$ cat config.mk
export PLATFORM = ihp-sg13g2
export DESIGN_NAME = rom_scan_reader
export DESIGN_NICKNAME = d
export VERILOG_FILES = /design/src/rtl/rom_if_pkg.sv /design/src/rtl/rom_scan_reader.sv
export SDC_FILE = /design/constraint.sdc
export NUM_CORES = 1
export LEC_CHECK = 0
export BUFFER_PORTS_ARGS = -buffer_cell sg13g2_buf_2
export CORE_MARGIN = 22
export CORE_UTILIZATION = 54
export DETAILED_ROUTE_END_ITERATION = 10
export PLACE_DENSITY = 0.9
export SLEW_MARGIN = 20
export SYNTH_ARGS = -nofsm -noshare
export SYNTH_HDL_FRONTEND = slang
export SYNTH_SLANG_ARGS = --single-unit
export TNS_END_PERCENT = 100
$ cat constraint.sdc
create_clock -name clk -period 1.6 [get_ports clk]
set_input_delay 0 -clock clk [delete_from_list [all_inputs] [get_ports clk]]
set_output_delay 0 -clock clk [all_outputs]
set_load 0.005 [all_outputs]
$ cat src/rtl/rom_if_pkg.sv
// Shared definitions for the 16x8 ROM read interface and its initiators.
package rom_if_pkg;

  localparam int unsigned ROM_ADDR_W = 4;
  localparam int unsigned ROM_DATA_W = 8;
  localparam int unsigned ROM_DEPTH  = 2 ** ROM_ADDR_W;

  // Scan reader control states
  typedef enum logic [1:0] {
    IDLE = 2'd0,
    READ = 2'd1,
    OUT  = 2'd2,
    DONE = 2'd3
  } scan_state_t;

endpackage : rom_if_pkg

$ cat src/rtl/rom_scan_reader.sv
// ROM scan reader: walks a wrapping address range and reads each byte after a
// programmable latency. Each byte is streamed out on valid/ready and added to a
// mod-2**DATA_W checksum.
module rom_scan_reader
  import rom_if_pkg::*;
#(
  parameter int unsigned ADDR_W   = ROM_ADDR_W,
  parameter int unsigned DATA_W   = ROM_DATA_W,
  parameter int unsigned READ_LAT = 1
) (
  input  logic              clk,
  input  logic              rst,
  input  logic              start,
  input  logic [ADDR_W-1:0] start_addr,
  input  logic [ADDR_W:0]   count,
  output logic              cs,
  output logic              read_en,
  output logic [ADDR_W-1:0] addrb,
  input  logic [DATA_W-1:0] datab,
  output logic [DATA_W-1:0] out_data,
  output logic              out_valid,
  input  logic              out_ready,
  output logic              busy,
  output logic              done,
  output logic [DATA_W-1:0] checksum
);

  localparam int unsigned CNT_W = ADDR_W + 1;
  localparam int unsigned LAT_W = (READ_LAT > 1) ? $clog2(READ_LAT) : 1;

  scan_state_t      state;
  logic [CNT_W-1:0] remaining;
  logic [LAT_W-1:0] lat_cnt;

  // Scan FSM; addrb doubles as the internal scan address register
  always_ff @(posedge clk or posedge rst) begin
    if (rst) begin
      state     <= IDLE;
      cs        <= 1'b0;
      read_en   <= 1'b0;
      addrb     <= '0;
      out_data  <= '0;
      out_valid <= 1'b0;
      busy      <= 1'b0;
      done      <= 1'b0;
      checksum  <= '0;
      remaining <= '0;
      lat_cnt   <= '0;
    end else begin
      done <= 1'b0;
      case (state)
        IDLE: begin
          if (start) begin
            checksum  <= '0;
            busy      <= 1'b1;
            addrb     <= start_addr;
            remaining <= count;
            lat_cnt   <= '0;
            if (count != '0) begin
              state   <= READ;
              cs      <= 1'b1;
              read_en <= 1'b1;
            end else begin
              // Empty scan: straight to the done pulse, no ROM access
              state <= DONE;
              done  <= 1'b1;
            end
          end
        end

        READ: begin
          if (lat_cnt == LAT_W'(READ_LAT - 1)) begin
            out_data  <= datab;
            out_valid <= 1'b1;
            cs        <= 1'b0;
            read_en   <= 1'b0;
            state     <= OUT;
          end else begin
            lat_cnt <= lat_cnt + LAT_W'(1);
          end
        end

        OUT: begin
          if (out_ready) begin
            out_valid <= 1'b0;
            checksum  <= checksum + out_data;
            remaining <= remaining - CNT_W'(1);
            addrb     <= addrb + ADDR_W'(1);
            lat_cnt   <= '0;
            if (remaining == CNT_W'(1)) begin
              state <= DONE;
              done  <= 1'b1;
            end else begin
              state   <= READ;
              cs      <= 1'b1;
              read_en <= 1'b1;
            end
          end
        end

        DONE: begin
          busy  <= 1'b0;
          state <= IDLE;
        end

        default: state <= IDLE;
      endcase
    end
  end

endmodule : rom_scan_reader

Yosys cells after proc, flatten, opt, wreduce, memory -nomap -nowiden
Index checks and enable logic that the tools add are counted.
Storage, ports and cells
  register bits after elaboration: 32
  bits of input ports: 21
  output and inout bits: 25
  word-level logic and storage cells: 71
Cells by class
  equality and inequality tests: 9
  reductions and logical operators: 13
  muxes and demuxes: 34
  $add $sub $neg: 4
  bitwise operators: 1
Operators with widths (number)
  two-way mux 8 bit: 2
  one-hot mux 8 bit (2 select lines): 1
  two-way mux 1 bit: 14
  AND reduction 3 bit: 4
  two-way mux 2 bit: 5
  two-way mux 5 bit: 2
  inequality test 2 bit (second input constant): 5
  one-hot mux 5 bit (2 select lines): 1
  adder 8 bit: 1
  two-way mux 4 bit: 2
  one-hot mux 2 bit (4 select lines): 1
  one-hot mux 4 bit (2 select lines): 1
  one-hot mux 1 bit (2 select lines): 3
  one-hot mux 1 bit (3 select lines): 2
  AND reduction 6 bit: 1
  nonzero test 2 bit: 3
  == test 5 x 1 -> 1 bit (second input constant): 1
  nonzero test 5 bit: 1
  subtractor 5 x 1 -> 5 bit (second input constant): 1
  adder 4 x 1 -> 4 bit (second input constant): 1
  == test 2 bit (second input constant): 2
  AND reduction 2 bit: 2
  nonzero test 3 bit: 1
  == test 2 x 1 -> 1 bit (second input constant): 1
  3 further kinds: 3

Longest topological paths before layout
Gate-level depths: netlist of the first run.
  depth in word-level cells: 4
  gate-level depth with buffers: 7
  depth with buffers taken out: 6

Worst setup path after synthesis of the first run
OpenSTA, ideal clock, no wires.
  path type: reg2reg
  start point: register out_data[0]
  end point: register checksum[7]
  buffers on the path: 0
  library setup time: 0.124 ns
  stages on the path, launching flop included: 7
  setup slack: 0.417 ns
  clock period less this slack: 1.183 ns
  data required time: 1.476 ns
  data arrival time: 1.059 ns
  cell sequence: dfrbpq_1 > nand2_2 > o21ai_1 > a221oi_1 > o21ai_1 > a22oi_1 > or4_1
Between the ends
  word-level cells in the longest chain between the ends: 3
RTL lines
  start, declared: RTL line rom_scan_reader.sv:20  | output logic [DATA_W-1:0] out_data,
  start signal, assigned: RTL line rom_scan_reader.sv:73  | out_data <= datab;
  adder 8 bit: RTL line rom_scan_reader.sv:86  | checksum <= checksum + out_data;
  two-way mux 8 bit: RTL line rom_scan_reader.sv:84  | if (out_ready) begin
  one-hot mux 8 bit (2 select lines): RTL line rom_scan_reader.sv:51  | case (state)
  end signal, assigned: RTL line rom_scan_reader.sv:86
  end, declared: RTL line rom_scan_reader.sv:25  | output logic [DATA_W-1:0] checksum
No other way between the ends. The select of a mux whose other input is x is not followed.
A chain may end at the register's enable or synchronous reset.

Final worst setup path of the first run
  start point: input port count[2]
  end point: register done
Between the ends
  word-level cells in the longest chain between the ends: 4
RTL lines
  start, declared: RTL line rom_scan_reader.sv:15  | input logic [ADDR_W:0] count,
  nonzero test 5 bit: RTL line rom_scan_reader.sv:59  | if (count != '0) begin
  two-way mux 1 bit: RTL line rom_scan_reader.sv:59
  two-way mux 1 bit: RTL line rom_scan_reader.sv:53  | if (start) begin
  one-hot mux 1 bit (2 select lines): RTL line rom_scan_reader.sv:51
  end signal, assigned: RTL line rom_scan_reader.sv:45  | done <= 1'b0;
  end signal, assigned: RTL line rom_scan_reader.sv:50  | done <= 1'b0;
  end signal, assigned: RTL line rom_scan_reader.sv:66  | done <= 1'b1;
  end, declared: RTL line rom_scan_reader.sv:24  | output logic done,
No other way between the ends.

==> impl_metrics.json, run 1 <==
{
  "status": "finished clean",
  "insertion_delay_ns": 0.22,
  "min_period_over_period_pct": 94.6,
  "grt_overflow": 0,
  "rows": 20,
  "synthCells": 204,
  "path_class": "in -> reg",
  "crit_fanout": 2,
  "cpPeakStageDelay_ns": 0.38,
  "rsz0062_at_grt": "false",
  "path_clk_slew_ns": 0.04,
  "cts_buffer_depth": 2,
  "ant_nets": 0,
  "synth_area_um2": 3220,
  "viasPerCell": 6.17,
  "max_freq_ghz": 0.661,
  "synth.area.mux_share_pct": 5.08,
  "critPathLaunch": "count[2]",
  "cts_made_buffers": 9,
  "yosysWarnings": 1,
  "drive_gt1_share_pct": 19.8,
  "drv_fanout": 0,
  "worst_hold_path.num_cells": 3,
  "reg2reg_slack_ns": 0.10,
  "hpwl_um": 5160,
  "io_pins": 46,
  "end_kind": "register",
  "critPathRequiredTime_ns": 1.70,
  "taps": 0,
  "synth_xor_area_share_pct": 1.81,
  "ir_worst_vdd_mv": 10.1,
  "slew_viol_final": 0,
  "layout.cells.most_common_list": "buf_2, dfrbpq_1, o21ai_1, nand2_1, buf_1",
  "setup_slack_ns": 0.0860,
  "drcViolationCount": 0,
  "cp.depth": 8,
  "report.final.setup_viol": 0,
  "place.port_buffers": 45,
  "synth_comb_area_leader": "simple AND/OR/NAND/NOR gates",
  "layout_commonest_cell": "buf_2",
  "place_ws_ns": 0.253,
  "grt_pass1_wl_um": 10900,
  "grt_pass1_vias": 1784,
  "wl_per_cell_um": 24.2,
  "ys_types": 26,
  "hp-class": "in -> reg",
  "crit_chain": "dlygate4sd3_1 -> buf_2 -> or4_1 -> nor4_2 -> nand2_1 -> dlygate4sd3_1 -> nand2_1 -> dlygate4sd3_1",
  "tightestPinTransition_ns": 0.292,
  "root_buffer": "buf_4",
  "synth_compound_gate_area_share_pct": 18.4,
  "ff2ff_path_depth": 6,
  "start_util_pct": 55.4,
  "final_hold_viol_count": 0,
  "p_total_mw": 3.40,
  "gp_congestion": 0.506,
  "antenna_cells": 0,
  "startpoint_type": "input port",
  "final_util_pct": 70.3,
  "synthSimpleGateAreaFrac_pct": 23.0,
  "synth-seq-area-share_pct": 47.2,
  "cp.buffers_inverters": 4,
  "drtIter0Drc": 130,
  "maxCapViolCount": 0,
  "fin_setup_tns_ns": 0,
  "antenna_found_initial": 0,
  "cp_data_arrival_time_ns": 1.62,
  "min_from": "start_addr[0]",
  "power_density_nw_per_um2": 833,
  "die_w_um": 121,
  "synth.ff_latch_count": 31,
  "min_period_ns": 1.51,
  "power_leakage_nw": 135,
  "route.vias.total": 1747,
  "gr-usage-all-layers_pct": 6.89,
  "cpMostUsedCell": "dlygate4sd3_1",
  "cts_tree": "done",
  "wirelength_um": 6860,
  "slowest_stage": "dlygate4sd3_1",
  "critical_path.top_delay_family": "buffers and inverters",
  "final_nets": 305,
  "skew_ns": 0.00309,
  "area_growth_pct": 26.9,
  "syn-num-nets": 225,
  "cts_sinks": 31,
  "core_um2": 5810,
  "htreeDepth": 3,
  "die-area_um2": 14700,
  "die_y_um": 121,
  "wl_metal3_um": 2960,
  "maxSlewHeadroom_pct": 88.3,
  "wl_metal2_um": 3590,
  "first_pass_iters": 4,
  "syn_area_per_cell_um2": 15.8,
  "wl_metal4_um": 297,
  "grt_max_degree": 9,
  "reg2reg_from": "state[1]"
}
[layer usage]
metal   up-vias  GRT usage, %  part of all wire [%]
Metal4        2         0.268                   4.3
Metal1      908             -                     -
Metal5        -             0                  0.13
Metal2      788          17.7                    52
Metal3       49          10.5                    43
[cell usage after synthesis (all sizes together)]
cell	number	area share [%]
dfrbpq	31	47
o21ai	27	7.6
nand2	19	4.4
inv	14	2.4
a21oi	13	3.7
nor2	13	2.9
a22oi	11	3.7
and2	9	2.5
buf	9	2.1
mux2	9	5.1
nand2b	7	2.0
nand3b	6	2.4
a221oi	5	2.3
and4	5	2.3
nor2b	5	1.4
or4	4	1.8
xnor2	4	1.8
a21o	3	1.2
nand3	2	0.56
nand4	2	0.68
nor3	2	0.56
nor4	2	0.68
and3	1	0.40
or3	1	0.40
[cell type report]
cell class | count | area [um2]
clock buffers | 9 | 131
multi-input cells | 150 | 1560
inverters | 14 | 76.2
clock inverters | 1 | 5.44
fillers | 275 | 1730
flip-flops and latches | 31 | 1520
repair buffers | 78 | 784
[sequential cells by signal, summed over array words and instances (netlist names)]
name and cells:
addrb 4, state 2, out_data 8, done 1, out_valid 1, read_en 1
busy 1, remaining 5, checksum 8
[stage by stage]
step           area, um2  hold WS [ns]  std cells
6_report            4080       0.00160        283
5_1_grt             4080        0.0200        283
4_1_cts             4070       0.00154        283
3_5_place_dp        3690         0.173        258
3_3_place_gp        3690         0.164        258
2_1_floorplan       3220        0.0935        204
[worst register-to-register path: cells and delay by family (launching register included)]
family                 cells  stage delay (ns)
buffers and inverters      3             0.88
and+or+nand+nor            3             0.26
DFF                        1             0.23
[final timing paths]
kind / end
worst min register to register: addrb[3]
worst max register to register: done
worst min-delay path: addrb[0]
min in group asynchronous: addrb[0]
max in group asynchronous: out_valid
worst max-delay path: done
[report_power, final]
group	internal [mW]	switching (mW)
combinational	0.582	0.622
sequential	1.53	0.279
clock	0.207	0.177
total	2.32	1.08
[cell families (layout without fill, tap and decap cells)]
kind of cell    Yosys count  in the layout
simple gates             78             78
compound gates           59             59
flops                    31             31
buf+inv                  23            102
mux                       9              9
xor+xnor                  4              4
[repair_timing]
action / 4_1_cts / 5_1_grt
setup endpoints to repair: 0 / 1
setup buffers: 0 / 0
hold endpoints to repair: 13 / 0
gates resized for setup: 0 / 1
hold buffers: 15 / 0
Power figures use the tool's default switching activity.
==> inputs of run 2 (changes only) <==
--- a/config.mk
+++ b/config.mk
@@ -9,8 +9,7 @@
 export CORE_MARGIN = 22
 export CORE_UTILIZATION = 54
 export DETAILED_ROUTE_END_ITERATION = 10
-export PLACE_DENSITY = 0.9
-export SLEW_MARGIN = 20
+export PLACE_DENSITY = 0.79
 export SYNTH_ARGS = -nofsm -noshare
 export SYNTH_HDL_FRONTEND = slang
 export SYNTH_SLANG_ARGS = --single-unit
==> impl_metrics.json, run 2 (synthesis gave the netlist of run 1 again) <==
{
  "final_util_pct": 69.3,
  "reg.largest.list": "checksum: 8 flops, out_data: 8 flops, remaining: 5 flops",
  "start_util_pct": 55.4,
  "reg2reg_slack_ns": 0.23,
  "skew_ns": 0.00585,
  "maxSlewHeadroom_pct": 89.4,
  "die_y_um": 121,
  "multiInputGateArea_um2": 1550,
  "die_w_um": 121,
  "taps": 0,
  "pwr-share-seq_pct": 53.0,
  "rows": 20,
  "min_period_ns": 1.37,
  "ant_nets": 0,
  "regArea_um2": 1520,
  "grt_overflow": 0,
  "r2r-end": "checksum[7]",
  "layout_commonest_cell": "buf_2",
  "cp_data_arrival_time_ns": 1.47,
  "io_pins": 46,
  "status": "finished clean",
  "postCtsSetupRepairBufs": 0,
  "first_pass_iters": 4,
  "gp_congestion": 0.513,
  "cts_tree": "done",
  "antenna_cells": 0,
  "drive_gt1_share_pct": 20.1,
  "holdPathEnd": "remaining[3]",
  "insertion_delay_ns": 0.22,
  "ff2ff_path_depth": 6,
  "report.final.setup_viol": 0,
  "tightestPinTransition_ns": 0.267,
  "htreeDepth": 3,
  "drcViolationCount": 0,
  "reg2reg_from": "out_data[0]",
  "root_buffer": "buf_4",
  "grt_pass1_wl_um": 10800,
  "wirelength_um": 6920,
  "slew_viol_final": 0,
  "startpoint_type": "register",
  "fin_setup_tns_ns": 0,
  "cts_sinks": 31,
  "end_kind": "register",
  "maxCapViolCount": 0,
  "place_ws_ns": 0.275,
  "viasPerCell": 6.33,
  "min_period_over_period_pct": 85.6,
  "grt_max_degree": 9,
  "die-area_um2": 14700,
  "setup_slack_ns": 0.231,
  "power_switching_mw": 1.09,
  "p_sw_share_pct": 31.9,
  "rsz0062_at_grt": "false",
  "comb_power_share_pct": 35.6,
  "place_area_um2": 3660,
  "power_frac_clock_pct": 11.4,
  "critPathRequiredTime_ns": 1.70,
  "antenna_found_initial": 0,
  "path_class": "reg -> reg",
  "power_leakage_nw": 136,
  "cts_made_buffers": 9,
  "route.vias.total": 1760,
  "hp-class": "in -> reg",
  "internal-power_mw": 2.32,
  "drtIter0Drc": 74,
  "gr-usage-all-layers_pct": 6.85,
  "place.port_buffers": 45,
  "wl_per_cell_um": 24.9,
  "cts_buffer_depth": 2,
  "layout.cells.most_common_list": "buf_2, dfrbpq_1, o21ai_1, nand2_1, inv_1",
  "stdcell_area_um2": 4020,
  "final_hold_viol_count": 0,
  "whs_ns": 0.0199,
  "min_from": "count[3]",
  "max_freq_ghz": 0.730,
  "crit_fanout": 6,
  "grt_pass1_vias": 1681,
  "final_nets": 300,
  "hpwl_um": 5250,
  "core_um2": 5810,
  "area_growth_pct": 25.2,
  "worst_hold_path.num_cells": 3,
  "path_clk_slew_ns": 0.04,
  "power_density_nw_per_um2": 846,
  "fillers": 287,
  "drv_fanout": 0,
  "ir_worst_vdd_mv": 6.83
}
[run 2: changes by cell type in the layout (fill, tap and decap cells not counted), sizes merged]
| cell | delta |
|---|---|
| buf | -4 |
| dlygate4sd3 | -1 |
[run 2: final cells by class]
cell class	count	share of cell area (%)
Clock inverter	1	0.135
Sequential cell	31	37.7
Inverter	14	1.89
Clock buffer	9	3.25
Multi-Input combinational cell	150	38.6
Timing Repair Buffer	73	18.4
[run 2: worst max path at each step]
| stage | end | start | depth (start not counted) | slack, ns |
|---|---|---|---|---|
| after global placement | checksum[7] | out_data[0] | 6 | 0.33 |
| after detailed placement | checksum[7] | out_data[0] | 6 | 0.27 |
| after CTS | checksum[7] | out_data[0] | 6 | 0.26 |
| after global routing | checksum[7] | out_data[0] | 6 | 0.09 |
| after floorplan | checksum[7] | out_data[0] | 6 | 0.42 |
| final | checksum[7] | out_data[0] | 6 | 0.23 |
[run 2: worst max-delay path: stages, from the launching register on]
cell and delay, ns:
dfrbpq_1 0.23, nand2_2 0.09, o21ai_1 0.19, a221oi_1 0.13, o21ai_1 0.26, a22oi_1 0.14, or4_1 0.22
[run 2: timing repair]
| item | CTS | global route |
|---|---|---|
| resized for setup | 0 | 0 |
| hold buffers | 14 | 0 |
| hold endpoints to repair | 13 | 0 |
[run 2: per-stage QoR]
step / cells / power [mW]
2_1_floorplan: 204 / 2.52
3_3_place_gp: 254 / 2.95
3_5_place_dp: 254 / 3.00
4_1_cts: 278 / 3.41
5_1_grt: 278 / 3.62
6_report: 278 / 3.41
[run 2: routing by layer]
metal | routed length, um | global-route usage, %
Metal4 | 232 | 0
Metal5 | 0 | 0
Metal2 | 3860 | 19.4
Metal3 | 2830 | 9.37
[run 2: power by group through the flow]
stage	clock network (mW)	logic (mW)	registers [mW]
2_1_floorplan	0	0.779	1.74
3_3_place_gp	0	1.16	1.79
3_5_place_dp	0	1.19	1.81
4_1_cts	0.399	1.21	1.80
5_1_grt	0.426	1.35	1.84
6_report	0.387	1.21	1.80
==> inputs of run 3 (changes only) <==
--- a/config.mk
+++ b/config.mk
@@ -6,6 +6,7 @@
 export NUM_CORES = 1
 export LEC_CHECK = 0
 export BUFFER_PORTS_ARGS = -buffer_cell sg13g2_buf_2
+export CORE_ASPECT_RATIO = 1.5
 export CORE_MARGIN = 22
 export CORE_UTILIZATION = 54
 export DETAILED_ROUTE_END_ITERATION = 10
==> impl_metrics.json, run 3 (synthesis gave the netlist of run 1 again) <==
{
  "status": "finished clean",
  "cts_resized": 0,
  "startpoint_type": "register",
  "slew_viol_final": 0,
  "insertion_delay_ns": 0.21,
  "grt_overflow": 0,
  "gp_congestion": 0.495,
  "critPathRequiredTime_ns": 1.70,
  "cp_data_arrival_time_ns": 1.48,
  "rows": 24,
  "antenna_found_initial": 0,
  "power_leakage_nw": 128,
  "taps": 0,
  "path_clk_slew_ns": 0.04,
  "wl_metal2_um": 4070,
  "drive_gt1_share_pct": 20.9,
  "die_w_um": 107,
  "comb_power_share_pct": 35.4,
  "final_hold_viol_count": 0,
  "setup_slack_ns": 0.222,
  "path_class": "reg -> reg",
  "wirelength_um": 6890,
  "power_frac_clock_pct": 11.2,
  "die_y_um": 139,
  "maxSlewHeadroom_pct": 88.7,
  "drcViolationCount": 0,
  "reg.largest.list": "checksum: 8 flops, out_data: 8 flops, remaining: 5 flops",
  "place.port_buffers": 45,
  "gr-usage-all-layers_pct": 6.84,
  "grt_max_degree": 9,
  "hpwl_um": 5300,
  "internal-power_mw": 2.32,
  "drtIter0Drc": 104,
  "report.final.setup_viol": 0,
  "layout.cells.most_common_list": "buf_2, dfrbpq_1, o21ai_1, nand2_1, inv_1",
  "wl_per_cell_um": 24.9,
  "min_period_over_period_pct": 86.1,
  "power_density_nw_per_um2": 846,
  "cts_tree": "done",
  "antenna_cells": 0,
  "rsz0062_at_grt": "false",
  "final-instance-count-excl-fill": 277,
  "cts_made_buffers": 9,
  "die-area_um2": 14800,
  "skew_ns": 0.00372,
  "pwr-share-seq_pct": 53.4,
  "viasPerCell": 6.10,
  "wl_metal3_um": 2680,
  "layout_commonest_cell": "buf_2",
  "core_um2": 5700,
  "fin_setup_tns_ns": 0,
  "route.vias.total": 1691,
  "area_growth_pct": 24.8,
  "htreeDepth": 3,
  "end_kind": "register",
  "wl_metal4_um": 145,
  "drv_fanout": 0,
  "cts_buffer_depth": 2,
  "dp.cells": 254,
  "root_buffer": "buf_4",
  "min_period_ns": 1.38,
  "max_freq_ghz": 0.726,
  "ant_nets": 0,
  "postCtsSetupRepairBufs": 0,
  "hp-class": "in -> reg",
  "io_pins": 46,
  "grt_pass1_wl_um": 10900,
  "ctsHoldBuffers": 13,
  "crit_fanout": 6,
  "power_switching_mw": 1.08,
  "maxCapViolCount": 0,
  "grt_pass1_vias": 1707,
  "cts_sinks": 31,
  "tightestPinTransition_ns": 0.283,
  "start_util_pct": 56.4,
  "ir_worst_vdd_mv": 10.9,
  "place_ws_ns": 0.250,
  "p_sw_share_pct": 31.8,
  "final_nets": 299,
  "first_pass_iters": 4
}
[run 3: area by class of cell]
cell class | instances | area, um2
repair buffers | 72 | 728
fillers | 289 | 1690
clock inverters | 1 | 5.44
inverters | 14 | 76.2
multi-input cells | 150 | 1550
flip-flops and latches | 31 | 1520
clock buffers | 9 | 131
[run 3: power groups by stage]
stage	combinational (mW)	clock (mW)	sequential [mW]
after floorplan	0.779	0	1.74
after global placement	1.16	0	1.81
after global routing	1.35	0.423	1.85
after detailed placement	1.18	0	1.82
final	1.20	0.382	1.81
after CTS	1.21	0.395	1.81
[run 3: worst paths after layout]
path | from | end | slack, ns | cells past startpoint
hold / removal | out_ready | done | 0.02 | 3
min in group asynchronous | rst | out_data[0] | 0.11 | 2
setup / recovery | out_data[0] | checksum[7] | 0.22 | 6
setup reg to reg | out_data[0] | checksum[7] | 0.22 | 6
hold reg to reg | remaining[4] | remaining[4] | 0.31 | 2
max in group asynchronous | rst | out_data[7] | 1.05 | 4
[run 3: layer usage]
metal | part of all wire [%] | global-route usage, % | vias up
Metal5 | 0 | 0 | -
Metal4 | 2.1 | 0 | 0
Metal3 | 39 | 9.51 | 43
Metal2 | 59 | 18.9 | 746
Metal1 | - | - | 902
[run 3: metrics by stage]
step / utilization (%) / hold slack, ns / area [um2] / total power, mW
3_3_place_gp: 64.2 / 0.163 / 3660 / 2.96
4_1_cts: 70.3 / 0.00216 / 4010 / 3.41
6_report: 70.3 / 0.0230 / 4010 / 3.39
5_1_grt: 70.3 / 0.00543 / 4010 / 3.62
2_1_floorplan: - / 0.0935 / 3220 / 2.52
3_5_place_dp: 64.2 / 0.170 / 3660 / 3.00
[run 3: worst max-delay path, cell delays in order (launching register included)]
cell and delay (ns):
dfrbpq_1 0.24, nand2_2 0.09, o21ai_1 0.19, a221oi_1 0.12, o21ai_1 0.27, a22oi_1 0.14
or4_1 0.21
